===== src/rtl/tt_um_islam_ihfaz_latch_bank.sv =====
// Multi-word storage bank with synchronised enable strobe and four write modes
// (level latch, edge capture, toggle, shift), plus a wrapping write-event counter.
module tt_um_islam_ihfaz_latch_bank #(
  parameter int WIDTH       = 4,
  parameter int DEPTH       = 4,
  parameter int SYNC_STAGES = 2
) (
  input  logic       clk,
  input  logic       rst_n,
  input  logic       ena,
  input  logic [7:0] ui_in,
  input  logic [7:0] uio_in,
  output logic [7:0] uo_out,
  output logic [7:0] uio_out,
  output logic [7:0] uio_oe
);

  localparam int AW = $clog2(DEPTH);

  typedef enum logic [1:0] {
    MODE_LATCH  = 2'b00,
    MODE_EDGE   = 2'b01,
    MODE_TOGGLE = 2'b10,
    MODE_SHIFT  = 2'b11
  } mode_t;

  logic [WIDTH-1:0] d;
  logic [AW-1:0]    waddr;
  logic [AW-1:0]    raddr;
  logic             e;
  logic             clr;
  mode_t            mode;

  assign d     = ui_in[WIDTH-1:0];
  assign waddr = ui_in[4 +: AW];
  assign e     = ui_in[6];
  assign mode  = mode_t'(uio_in[1:0]);
  assign raddr = uio_in[2 +: AW];
  assign clr   = uio_in[4];

  logic e_s;
  logic e_prev;
  logic rise;

  // Enable synchroniser: oldest sample sits in the MSB
  generate
    if (SYNC_STAGES > 0) begin : g_sync
      logic [SYNC_STAGES-1:0] sync_p;
      always_ff @(posedge clk or negedge rst_n) begin
        if (!rst_n) sync_p <= '0;
        else        sync_p <= (sync_p << 1) | SYNC_STAGES'(e);
      end
      assign e_s = sync_p[SYNC_STAGES-1];
    end else begin : g_raw
      assign e_s = e;
    end
  endgenerate

  always_ff @(posedge clk or negedge rst_n) begin
    if (!rst_n) e_prev <= 1'b0;
    else        e_prev <= e_s;
  end

  assign rise = e_s & ~e_prev;

  logic [DEPTH-1:0][WIDTH-1:0] word_q;
  logic [DEPTH-1:0][WIDTH-1:0] word_nxt;
  logic                        accept;
  logic [2:0]                  evcnt;

  always_comb begin
    word_nxt = word_q;
    accept   = 1'b0;
    case (mode)
      MODE_LATCH: begin
        if (e_s) begin
          word_nxt[waddr] = d;
          accept          = 1'b1;
        end
      end
      MODE_EDGE: begin
        if (rise) begin
          word_nxt[waddr] = d;
          accept          = 1'b1;
        end
      end
      MODE_TOGGLE: begin
        if (rise) begin
          word_nxt[waddr] = word_q[waddr] ^ d;
          accept          = 1'b1;
        end
      end
      MODE_SHIFT: begin
        if (rise) begin
          for (int i = DEPTH - 1; i > 0; i--) word_nxt[i] = word_q[i-1];
          word_nxt[0] = d;
          accept      = 1'b1;
        end
      end
      default: ;
    endcase
  end

  // Storage and event counter; clear wins over any same-cycle write
  always_ff @(posedge clk or negedge rst_n) begin
    if (!rst_n) begin
      word_q <= '0;
      evcnt  <= 3'd0;
    end else if (clr) begin
      word_q <= '0;
      evcnt  <= 3'd0;
    end else begin
      word_q <= word_nxt;
      if (accept) evcnt <= evcnt + 3'd1;
    end
  end

  logic [3:0] rd_word;

  always_comb begin
    rd_word             = 4'h0;
    rd_word[WIDTH-1:0]  = word_q[raddr];
  end

  assign uo_out  = {e_s, evcnt, rd_word};
  assign uio_out = 8'h00;
  assign uio_oe  = 8'h00;

  logic unused_ok;
  assign unused_ok = &{1'b0, ena, ui_in, uio_in};

endmodule

===== config.mk =====
export PLATFORM = ihp-sg13g2
export DESIGN_NAME = tt_um_islam_ihfaz_latch_bank
export DESIGN_NICKNAME = d
export VERILOG_FILES = /design/src/rtl/tt_um_islam_ihfaz_latch_bank.sv
export SDC_FILE = /design/constraint.sdc
export NUM_CORES = 1
export LEC_CHECK = 0
export BUFFER_PORTS_ARGS = -buffer_cell sg13g2_buf_2
export CORE_MARGIN = 22
export CORE_UTILIZATION = 30
export CTS_BUF_LIST = sg13g2_buf_8
export DETAILED_ROUTE_END_ITERATION = 7
export GPL_TIMING_DRIVEN = 0
export PLACE_DENSITY = 0.55
export SKIP_CTS_REPAIR_TIMING = 1
export SLEW_MARGIN = 40
export SYNTH_ARGS = -nofsm -noshare
export SYNTH_HDL_FRONTEND = slang
export SYNTH_SLANG_ARGS = --single-unit

===== constraint.sdc =====
create_clock -name clk -period 1.4 [get_ports clk]
set_input_delay 0.07 -clock clk [delete_from_list [all_inputs] [get_ports clk]]
set_output_delay 0.07 -clock clk [all_outputs]
set_load 0.05 [all_outputs]

=== Word level (Yosys, flattened, before mapping) ===
Index checks and enable logic that the tools add are counted.

* Output and inout bits: 24
* Register bits: 22
* Bits of input ports: 19
* Word-level logic and storage cells: 46

* Equal/unequal tests: 7
* Mux-type cells: 19
* Reduce and logical (&&, ||, !) cells: 5
* Order comparisons: 3
* Bitwise operators: 4
* Add/sub/neg operators: 1

{| class="wikitable"
|+ Operators with widths
! kind !! number
|-
| $mux 16 || 5
|-
| $pmux 16 s4 || 1
|-
| $bwmux 16 || 2
|-
| $bmux 4 s2 || 2
|-
| $mux 4 || 3
|-
| $ne 3x3->1 const B || 4
|-
| $demux 4 s2 || 1
|-
| $lt 2x3->1 const B || 2
|-
| $mux 3 || 2
|-
| $eq 2x2->1 const B || 2
|-
| $reduce_and 4->1 || 1
|-
| $xor 4x4->4 || 1
|-
| $add 3x1->3 const B || 1
|-
| $reduce_or 3->1 || 1
|-
| $eq 2x1->1 const B || 1
|-
| $ge 2x1->1 const B || 1
|-
| $logic_not 2->1 || 1
|-
| $mux 1 || 2
|-
| $or 2x1->2 || 1
|-
| $pmux 1 s2 || 1
|-
| $reduce_bool 2->1 || 1
|-
| $and 1x1->1 || 1
|-
| $logic_and 1x1->1 || 1
|-
| $not 1->1 || 1
|}

=== Depth between registers and ports, before layout ===
Gate-level depths: netlist of the first run.

* Depth after elaboration: 8
* Mapped depth: 7
* Gate-level depth less buffers: 5

=== Worst setup path before layout of the first run ===
No wires, ideal clock.

* Path kind: in2reg
* Start point: input uio_in[0]
* End point: register word_q[11] in the netlist's numbering
* Setup time: 0.124 ns
* Path slack: 0.450 ns
* Arrival time: 0.825 ns
* Stages on the path: 7
* Path buffers: 2
* Data required time: 1.276 ns
* Cell sequence: buf_8 > o21ai_1 > and2_1 > buf_8 > o21ai_1 > or3_1 > a21oi_2

* Cells in the longest elaborated chain, start to end: 3
* Elaborated cells on any way between the ends: 11
* Those cells by class: eq/ne: 7; mux: 2; reduce/logical: 2

{| class="wikitable"
|+ RTL lines
! item !! line !! text
|-
| from (decl) || 12 || <nowiki>input logic [7:0] uio_in,</nowiki>
|-
| $eq 2x1->1, or another cell as far along || 74 || <nowiki>case (mode)</nowiki>
|-
| $ne 3x3->1 (no line) / $pmux 16 s4 (equally long branches) || n/a ||
|-
| $reduce_and 4->1 (no line) / $mux 16 (equally long branches) || n/a ||
|-
| to (signal assigned) || 113 || <nowiki>word_q <= word_nxt;</nowiki>
|-
| to (decl) || 66 || <nowiki>logic [DEPTH-1:0][WIDTH-1:0] word_q;</nowiki>
|}

Parallel ways exist; a longest one is shown, timed or not.
A chain may end at the register's enable or synchronous reset.

=== Worst setup path in the final report of the first run ===
* Start point: input ui_in[4]
* End point: register word_q[11] in the netlist's numbering

* Cells in the longest elaborated chain, start to end: 8
* Elaborated cells on any way between the ends: 15
* Those cells by class: order compare: 2; mux: 11; bitwise: 1; reduce/logical: 1

{| class="wikitable"
|+ RTL lines
! item !! line !! text
|-
| from (decl) || 11 || <nowiki>input logic [7:0] ui_in,</nowiki>
|-
| $lt 2x3->1 (implied by the code) / $ge 2x1->1 (equally long branches) || 77, 83, 89 ||
|-
| $logic_and 1x1->1 (implied by the code) || 77, 83, 89 ||
|-
| $mux 4 (implied by the code) || 77, 83, 89 ||
|-
| $demux 4 s2 || 77, 83, 89 ||
|-
| $bwmux 16, on equally long branches || 89, 77, 83 ||
|-
| $mux 16, on equally long branches || 88, 76, 82 ||
|-
| $pmux 16 s4 (*) || 74 ||
|-
| $mux 16 (*) || 109 || <nowiki>end else if (clr) begin</nowiki>
|}

Mark *: on every way between the ends. The rest lies on a longest branch, timed or not. The select of a mux whose other input is x is not followed.

==> results.ini, run 1 <==
[die]
taps=0
chipWidth_um=147
start_util_pct=30.3
die-area_mm2=0.0216
fp.coreArea_mm2=0.0105
rows=27
ios=43
die_y_um=147

[power_and_ir_drop]
p_clk_share_pct=27.1
leakage_uw=0.433
irDropWorstVdd_uv=2990
p_sw_uw=395
p_int_uw=1260
power_frac_comb_pct=18.4
seqPwrFrac_pct=54.5
power.share.switching_pct=23.9
powerDensity_mw_per_mm2=448

[sta]
fin_skew_ps=2.49
timing.setup.tns_ps=0
hold_viol_final=0
rsz0062_at_grt=false
holdWs_ps=13.1
slew_headroom_pct=86.5
fin_crit_sh_pct=81.4
finalCriticalPeriod_ps=1140
worstMarginPinSlew_ps=340
setup_viol=0
slew_violations=0
drv_fanout=0
fmax_mhz=878

[clock_tree]
numCtsBuffers=5
clock_path_buffers=2
h-tree-depth=2
clkLatencyLatePin_ps=140
clk_pin_slew_ps=30
root_buffer=buf_8
cts_tree=done
clock-sinks=22

[route]
viasPerCell=6.28
dr.pass1.iters=4
wl_per_cell_um=28.9
wl_um=8300
initialDrtViolationCount=138
vias=1802
drt.antenna.violating_nets=0
drc_errors=0

[logic_synthesis]
synth_area_leaders=dfrbpq_1 34%, mux4_1 7.2%, o21ai_1 6.8%
syn-cell-area_mm2=0.00318
avgSynthCellArea_um2=13.7
yosysTopAreaCell=dfrbpq_1
synth_warnings=1
yosysTopAreaCellShare_pct=33.9
syn_inst=232
synth_cell_type_count=31
ys_ff_latch=22
seq_area_frac_synth_pct=33.9

[critical_path]
cp_top_family=buffers and inverters
cpMostUsedCell=buf_2
path_class=primary input to register
cp.buffers_inverters=3
cp_slowest_cell=o21ai_1
required_ps=1420
end_kind=register
worstPathCellList=buf_2 > buf_2 > buf_1 > nor2b_2 > o21ai_1 > or3_1 > a21oi_2
arrival_ps=1160
crit_fanout=8
cp-start-kind=primary input
max_stage_delay_ps=310

[placed_design]
portBuffers=18
hpwl_um=6520
globalplace.congestion=0.493

[layout]
layout-drive-gt1-share_pct=10.8
nNetsFinal=306
synthToLayoutAreaGrowth_pct=16.0
diodes=0

[global_routing]
track_usage_pct=5.33
gr-total-overflow=0
grt_max_degree=9
grt_pass1_wl_um=12600
antenna_found_initial=0
grt_pass1_vias=1822

[outcome]
status=finished, final reports clean

[job]
cap_violations=0

[min_path]
hp-class=primary input to register

==> final timing paths <==
| check | from | to | slack (ps) | cells past startpoint |
|---|---|---|---|---|
| max in group asynchronous | rst_n | g_sync.sync_p[0] | 790 | 3 |
| worst max register to register | e_prev | word_q[8] | 330 | 6 |
| min in group asynchronous | rst_n | word_q[9] | 290 | 2 |
| worst min-delay path | ui_in[6] | g_sync.sync_p[0] | 10 | 1 |
| worst min register to register | g_sync.sync_p[0] | g_sync.sync_p[1] | 190 | 0 |
| worst max-delay path | ui_in[4] | word_q[11] | 260 | 7 |
==> worst register-to-register path: stages (launching register included) <==
cell	delay (ps)
dfrbpq_1	190
o21ai_1	90
and2_1	150
buf_8	90
o21ai_1	170
or3_1	200
a21oi_2	60
==> synthesized netlist by cell type (all sizes together) <==
library cell	number
tielo	1
xor2	2
nor2	16
or4	2
inv	9
or3	3
dfrbpq	22
nand3b	6
mux4	6
nor2b	3
a21o	1
nand2b	17
buf	31
or2	6
nor3	8
o21ai	24
nand2	23
and2	2
nor4	1
a21oi	18
xnor2	1
mux2	1
nand3	13
nand4	3
a22oi	6
a221oi	7
==> logic make-up after synthesis <==
| kind of cell | count (synthesis) | share of synthesized area, % |
|---|---|---|
| xor gates and xnor gates | 3 | 1.37 |
| buffers and inverters | 40 | 9.76 |
| muxes | 7 | 7.76 |
| and+or+nand+nor | 103 | 29.0 |
| other | 1 | 0.228 |
| DFF | 22 | 33.9 |
| AOI/OAI and AO/OA | 56 | 18.0 |
==> cells in the final DEF (no fill, tap or decap), types with 2 or more instances in the layout <==
master    netlist  final
a221oi_1        7      7
mux4_1          6      6
a21oi_1        16     16
buf_2           2     20
nand4_1         3      3
nor2_1         16     16
nand2b_1       16     16
dfrbpq_1       22     22
nor3_1          8      8
xor2_1          2      2
tielo           1     16
buf_1          27     42
buf_8           2      7
or2_1           6      6
or3_1           3      3
a22oi_1         6      6
nand3_1        13     13
nand2_1        23     23
nor2b_1         2      2
a21oi_2         2      2
and2_1          2      2
nand3b_1        6      6
or4_1           2      2
o21ai_1        24     24
inv_1           9     11
==> sequential cells by signal (all words and copies together) (netlist names) <==
name and cells:
e_prev 1, evcnt 3, g_sync.sync_p 2, word_q 16
==> per-stage QoR <==
| stage | worst slack [ps] | total power, µW | area (µm²) | cells | util [%] |
|---|---|---|---|---|---|
| 2_1_floorplan | 450 | 1120 | 3290 | 247 | - |
| 3_3_place_gp | 263 | 1190 | 3450 | 265 | 32.9 |
| 3_5_place_dp | 132 | 1210 | 3560 | 280 | 34.0 |
| 4_1_cts | 288 | 1660 | 3690 | 287 | 35.2 |
| 5_1_grt | 188 | 1710 | 3690 | 287 | 35.2 |
| 6_report | 261 | 1650 | 3690 | 287 | 35.2 |
==> cell type report <==
type | count | area (µm²)
inverters | 9 | 49.0
fillers | 718 | 6790
multi-input cells | 169 | 1790
repair buffers | 33 | 272
clock buffers | 5 | 118
tie cells | 16 | 116
clock inverters | 2 | 10.9
plain buffers | 31 | 261
flip-flops and latches | 22 | 1080
==> power by group through the flow <==
stage          Sequential, µW  Clock (µW)  Combinational, µW
2_1_floorplan             910           0                206
3_3_place_gp              908           0                285
3_5_place_dp              909           0                300
4_1_cts                   902         457                301
5_1_grt                   905         477                329
6_report                  902         449                304
==> routing by layer <==
metal   routed length [µm]  up-vias  part of all wire [%]  global-route usage (%)
Metal3                3510       67                    42                    8.07
Metal1                   -      918                     -                       -
Metal4                 387        0                   4.7                   0.477
Metal5                   0        -                     0                       0
Metal2                4400      817                    53                    13.5
(Power assumes the default switching activity.)
==> run 2, diff against run 1 <==
==> constraint.sdc (replaced) <==
create_clock -name clk -period 1.05 [get_ports clk]
set_input_delay 0.0525 -clock clk [delete_from_list [all_inputs] [get_ports clk]]
set_output_delay 0.0525 -clock clk [all_outputs]
set_load 0.05 [all_outputs]
==> results.ini, run 2 (synthesis gave the netlist of run 1 again) <==
[outcome]
status=finished, final reports clean

[die]
die_y_um=147  ; unchanged
ios=43  ; unchanged
chipWidth_um=147  ; unchanged
start_util_pct=30.3  ; unchanged
rows=27  ; unchanged
fp.coreArea_mm2=0.0105  ; unchanged
die-area_mm2=0.0216  ; unchanged
taps=0  ; unchanged

[layout]
multi_input_area_mm2=0.00179  ; +0.51%
diodes=0  ; unchanged
largest_register=word_q
synthToLayoutAreaGrowth_pct=19.5
mostFrequentLayoutCell=buf_1
fillers=709  ; -1.3%
largest_reg_flops=16  ; unchanged
biggestRegsByFlops=word_q (16), evcnt (3), g_sync.sync_p (2)
nNetsFinal=314  ; +2.6%
final-seq-area_mm2=0.00108  ; +0.17%
stdcell_count=295  ; +2.8%
layout-drive-gt1-share_pct=13.9  ; +3.1 points
final_cell_mix=42 x buf_1, 25 x buf_2, 24 x o21ai_1, 22 x nand2_1, 21 x dfrbpq_1

[clock_tree]
root_buffer=buf_8
clkLatencyLatePin_ps=150  ; about the same
cts_tree=done
clock-sinks=22  ; unchanged
h-tree-depth=2  ; unchanged
numCtsBuffers=5  ; unchanged
clock_path_buffers=2  ; unchanged
clk_pin_slew_ps=30  ; about the same

[global_routing]
track_usage_pct=5.33  ; unchanged
antenna_found_initial=0  ; unchanged
grt_pass1_vias=1822  ; unchanged
grt_max_degree=9  ; unchanged
grt_pass1_wl_um=12600  ; unchanged
gr-total-overflow=0  ; unchanged

[route]
drt.antenna.violating_nets=0  ; unchanged
initialDrtViolationCount=124  ; -10%
viasPerCell=6.29  ; +0.15%
vias=1855  ; +2.9%
wl_um=8440  ; +1.7%
dr.pass1.iters=4  ; unchanged
drc_errors=0  ; unchanged
wl_per_cell_um=28.6  ; -1.1%

[placed_design]
pre_cts_ws_ps=-200  ; -333 ps
placed_cells=280  ; unchanged
portBuffers=18  ; unchanged
globalplace.congestion=0.493  ; unchanged
hpwl_um=6520  ; unchanged

[sta]
slew_headroom_pct=88.6  ; +2.2 points
drv_fanout=0  ; unchanged
finalCriticalPeriod_ps=1020
setup_viol=0  ; unchanged
slew_violations=0  ; unchanged
fin_ws_ps=34.9  ; -226 ps
fin_skew_ps=2.48  ; -0.0137 ps
fin_crit_sh_pct=96.7
hold_viol_final=0  ; unchanged
fmax_mhz=985
worstMarginPinSlew_ps=285  ; -54.4 ps

[critical_path]
required_ps=1070  ; -350 ps
arrival_ps=1030  ; -130 ps
cp-startpoint=e_prev
rrSetupSlack_ps=30  ; -300 ps
max_stage_delay_ps=190  ; -120 ps
crit-reg2reg-launch=e_prev
cp_slowest_cell=dfrbpq_2
crit_fanout=6  ; -2
cp-start-kind=register
endpoint=word_q[11]
cpMostUsedCell=o21ai_1
r2r-end=word_q[11]
rr_worst_depth=8  ; +2
end_kind=register
path_class=register to register
worstPathCellList=o21ai_1 > and2_1 > buf_8 > o21ai_1 > buf_2 > buf_1 > nand2_1 > a21oi_2

[power_and_ir_drop]
leakage_uw=0.429  ; -0.94%
irDropWorstVdd_uv=3960  ; +33%
powerDensity_mw_per_mm2=585  ; +30%

[job]
cap_violations=0  ; unchanged

[min_path]
hp-class=primary input to register

[run 2: changes by cell type in the layout (fill, tap and decap cells not counted), sizes merged]
| cell | change |
|---|---|
| dlygate4sd3 | +1 |
| buf | +7 |
[run 2: cell type report]
type	instances	share of cell area (%)
multi-input cells	169	47.2
clock inverters	2	0.286
repair buffers	41	9.79
inverters	9	1.29
tie cells	16	3.05
plain buffers	31	6.87
clock buffers	5	3.10
flip-flops and latches	22	28.4
[run 2: where the power goes]
| group | internal (µW) | switching, µW |
|---|---|---|
| logic | 160 | 263 |
| registers | 1180 | 27.3 |
| clock network | 357 | 239 |
[run 2: how the worst min path moves through the flow]
stage,start,end,slack [ps],cells past startpoint
2_1_floorplan,ui_in[6],g_sync.sync_p[0],80,0
3_3_place_gp,ui_in[6],g_sync.sync_p[0],140,1
3_5_place_dp,ui_in[6],g_sync.sync_p[0],140,1
4_1_cts,ui_in[6],g_sync.sync_p[0],-10,1
5_1_grt,g_sync.sync_p[0],g_sync.sync_p[1],200,0
6_report,uio_in[4],word_q[13],190,3
[run 2: metrics by stage]
stage          TNS [ps]  power [µW]  utilization (%)  cell area, µm²  hold slack [ps]
2_1_floorplan         0        1490                -            3290             84.7
3_3_place_gp       -311        1590             32.9            3450              144
3_5_place_dp      -2050        1610             34.0            3560              144
4_1_cts            -138        2210             35.2            3690            -12.0
5_1_grt           -42.8        2300             36.3            3800              202
6_report              0        2220             36.3            3800              193
[run 2: critical path, delay by kind of cell (launching register included)]
family	cells	cell delay (ps)
simple gates	2	180
flops	1	190
compound gates	3	220
buf+inv	3	290
[run 2: per-layer routing]
| layer | share of wire, % | global-route usage (%) | vias up | wire length [µm] |
|---|---|---|---|---|
| Metal1 | - | - | 935 | - |
| Metal2 | 51 | 13.5 | 834 | 4330 |
| Metal3 | 42 | 8.07 | 84 | 3530 |
| Metal4 | 6.6 | 0.477 | 2 | 556 |
| Metal5 | 0.23 | 0 | - | 19 |
==> run 3, diff against run 2 <==
--- a/config.mk
+++ b/config.mk
@@ -5,13 +5,13 @@
 export SDC_FILE = /design/constraint.sdc
 export NUM_CORES = 1
 export LEC_CHECK = 0
-export BUFFER_PORTS_ARGS = -buffer_cell sg13g2_buf_2
 export CORE_MARGIN = 22
 export CORE_UTILIZATION = 30
 export CTS_BUF_LIST = sg13g2_buf_8
 export DETAILED_ROUTE_END_ITERATION = 7
+export DONT_BUFFER_PORTS = 1
 export GPL_TIMING_DRIVEN = 0
-export PLACE_DENSITY = 0.55
+export PLACE_DENSITY_LB_ADDON = 0.2
 export SKIP_CTS_REPAIR_TIMING = 1
 export SLEW_MARGIN = 40
 export SYNTH_ARGS = -nofsm -noshare
==> results.ini, run 3 (synthesis gave the netlist of run 1 again) <==
[global_routing]
grt_pass1_wl_um=12500  ; -1.1%
antenna_found_initial=0  ; unchanged
grt_max_degree=23  ; +14
track_usage_pct=5.31  ; -0.023 points
gr-total-overflow=0  ; unchanged
grt_pass1_vias=1722  ; -5.5%

[critical_path]
path_class=register to register
worstPathCellList=o21ai_1 > and2_2 > buf_8 > o21ai_1 > buf_2 > or3_1 > a21oi_2
rr_worst_depth=7  ; -1
cp_slowest_cell=dfrbpq_2
end_kind=register
required_ps=1060  ; about the same
r2r-end=word_q[8]
max_stage_delay_ps=180  ; about the same
crit-reg2reg-launch=e_prev
rrSetupSlack_ps=30  ; about the same
crit_fanout=4  ; -2
arrival_ps=1040  ; about the same
cp-start-kind=register
cpMostUsedCell=o21ai_1

[route]
wl_metal3_um=3490  ; -1.1%
wl_per_cell_um=30.1  ; +5.2%
vias=1745  ; -5.9%
dr.pass1.iters=4  ; unchanged
initialDrtViolationCount=132  ; +6.5%
viasPerCell=6.42  ; +2.0%
top_layer=Metal4
drt.antenna.violating_nets=0  ; unchanged
wl_um=8180  ; -3.0%
wl_metal2_um=4330  ; unchanged
dr_wl_metal4_um=360  ; -35%
drc_errors=0  ; unchanged

[sta]
fin_crit_sh_pct=97.4  ; +0.75 points
fin_ws_ps=27.1  ; -7.85 ps
rsz0062_at_grt=true
fmax_mhz=978  ; -0.77%
slew_violations=0  ; unchanged
hold_viol_final=0  ; unchanged
fin_skew_ps=4.14  ; +1.66 ps
slew_headroom_pct=88.7  ; about the same
drv_fanout=0  ; unchanged
worstMarginPinSlew_ps=283  ; -2.08 ps
setup_viol=0  ; unchanged
finalCriticalPeriod_ps=1020  ; +7.85 ps

[outcome]
status=finished, final reports clean

[die]
die_y_um=147  ; unchanged
die-area_mm2=0.0216  ; unchanged
start_util_pct=30.3  ; unchanged
ios=43  ; unchanged
chipWidth_um=147  ; unchanged
taps=0  ; unchanged
fp.coreArea_mm2=0.0105  ; unchanged
rows=27  ; unchanged

[clock_tree]
h-tree-depth=2  ; unchanged
clock_path_buffers=2  ; unchanged
root_buffer=buf_8
clkLatencyLatePin_ps=140  ; about the same
clock-sinks=22  ; unchanged
clk_pin_slew_ps=30  ; about the same
cts_tree=done
numCtsBuffers=5  ; unchanged

[layout]
nNetsFinal=291  ; -7.3%
final_cell_mix=39 x buf_1, 24 x o21ai_1, 23 x nand2_1, 19 x dfrbpq_1
largest_reg_flops=16  ; unchanged
synthToLayoutAreaGrowth_pct=12.8
final_area_mm2=0.00359  ; -5.6%
mostFrequentLayoutCell=buf_1
diodes=0  ; unchanged
layout-drive-gt1-share_pct=8.09  ; -5.8 points
largest_register=word_q
biggestRegsByFlops=word_q (16), evcnt (3), g_sync.sync_p (2)

[power_and_ir_drop]
irDropWorstVdd_uv=4770  ; +20%
leakage_uw=0.438  ; +2.1%
p_total_uw=2170  ; -2.2%
powerDensity_mw_per_mm2=606  ; +3.6%

[job]
cap_violations=0  ; unchanged

[placed_design]
hpwl_um=6220  ; -4.7%
placed_area_mm2=0.00337  ; -5.4%
pre_cts_ws_ps=-184  ; +16.7 ps
portBuffers=0  ; -18
globalplace.congestion=0.497  ; +0.83%

[min_path]
hp-class=primary input to asynchronous set/reset pin

## run 3: cell types whose count changed in the layout (fill, tap and decap cells not counted)
cell / change
buf_4: -1
dfrbpq_2: +2
and2_1: -1
nand2_1: +1
buf_1: -3
buf_2: -19
a21oi_2: -1
and2_2: +1
dfrbpq_1: -2
nand2_2: -1
a21oi_1: +1
## run 3: worst max path at each step
| stage | cells past startpoint | end | start |
|---|---|---|---|
| 6_report | 7 | word_q[8] | e_prev |
| 5_1_grt | 7 | word_q[8] | e_prev |
| 4_1_cts | 7 | word_q[8] | ui_in[4] |
| 3_5_place_dp | 7 | word_q[8] | ui_in[4] |
| 3_3_place_gp | 6 | word_q[3] | ui_in[4] |
| 2_1_floorplan | 7 | word_q[11] | uio_in[0] |
## run 3: where the power goes
group / total [µW] / switching (µW) / internal (µW)
clock network: 601 / 243 / 358
logic: 358 / 219 / 139
registers: 1220 / 37.6 / 1180
total: 2170 / 500 / 1670
## run 3: cell type report
type                    count  area, µm²
plain buffers              31        261
clock buffers               5        118
clock inverters             2       10.9
fillers                   727       6890
inverters                   9       49.0
multi-input cells         169       1790
flip-flops and latches     22       1080
tie cells                  16        116
repair buffers             18        163
## run 3: routing by layer
layer   vias to the layer above  global-route usage, %
Metal3                       68                   8.05
Metal5                        -                      0
Metal4                        0                      0
Metal2                      788                   13.9
Metal1                      889                      -
## run 3: critical path, delay by kind of cell, from the launching register on
family	cells	cell delay, ps
buf+inv	2	200
compound gates	3	200
flops	1	180
simple gates	2	300
## run 3: stage by stage
stage / util [%] / hold WS (ps) / setup TNS [ps] / std cells
4_1_cts: 33.4 / -70.8 / -55.1 / 265
6_report: 34.2 / 4.62 / 0 / 272
3_5_place_dp: 32.1 / 85.0 / -1310 / 258
2_1_floorplan: - / 84.7 / 0 / 247
3_3_place_gp: 31.4 / 84.9 / -298 / 247
5_1_grt: 34.2 / 9.14 / -50.3 / 272
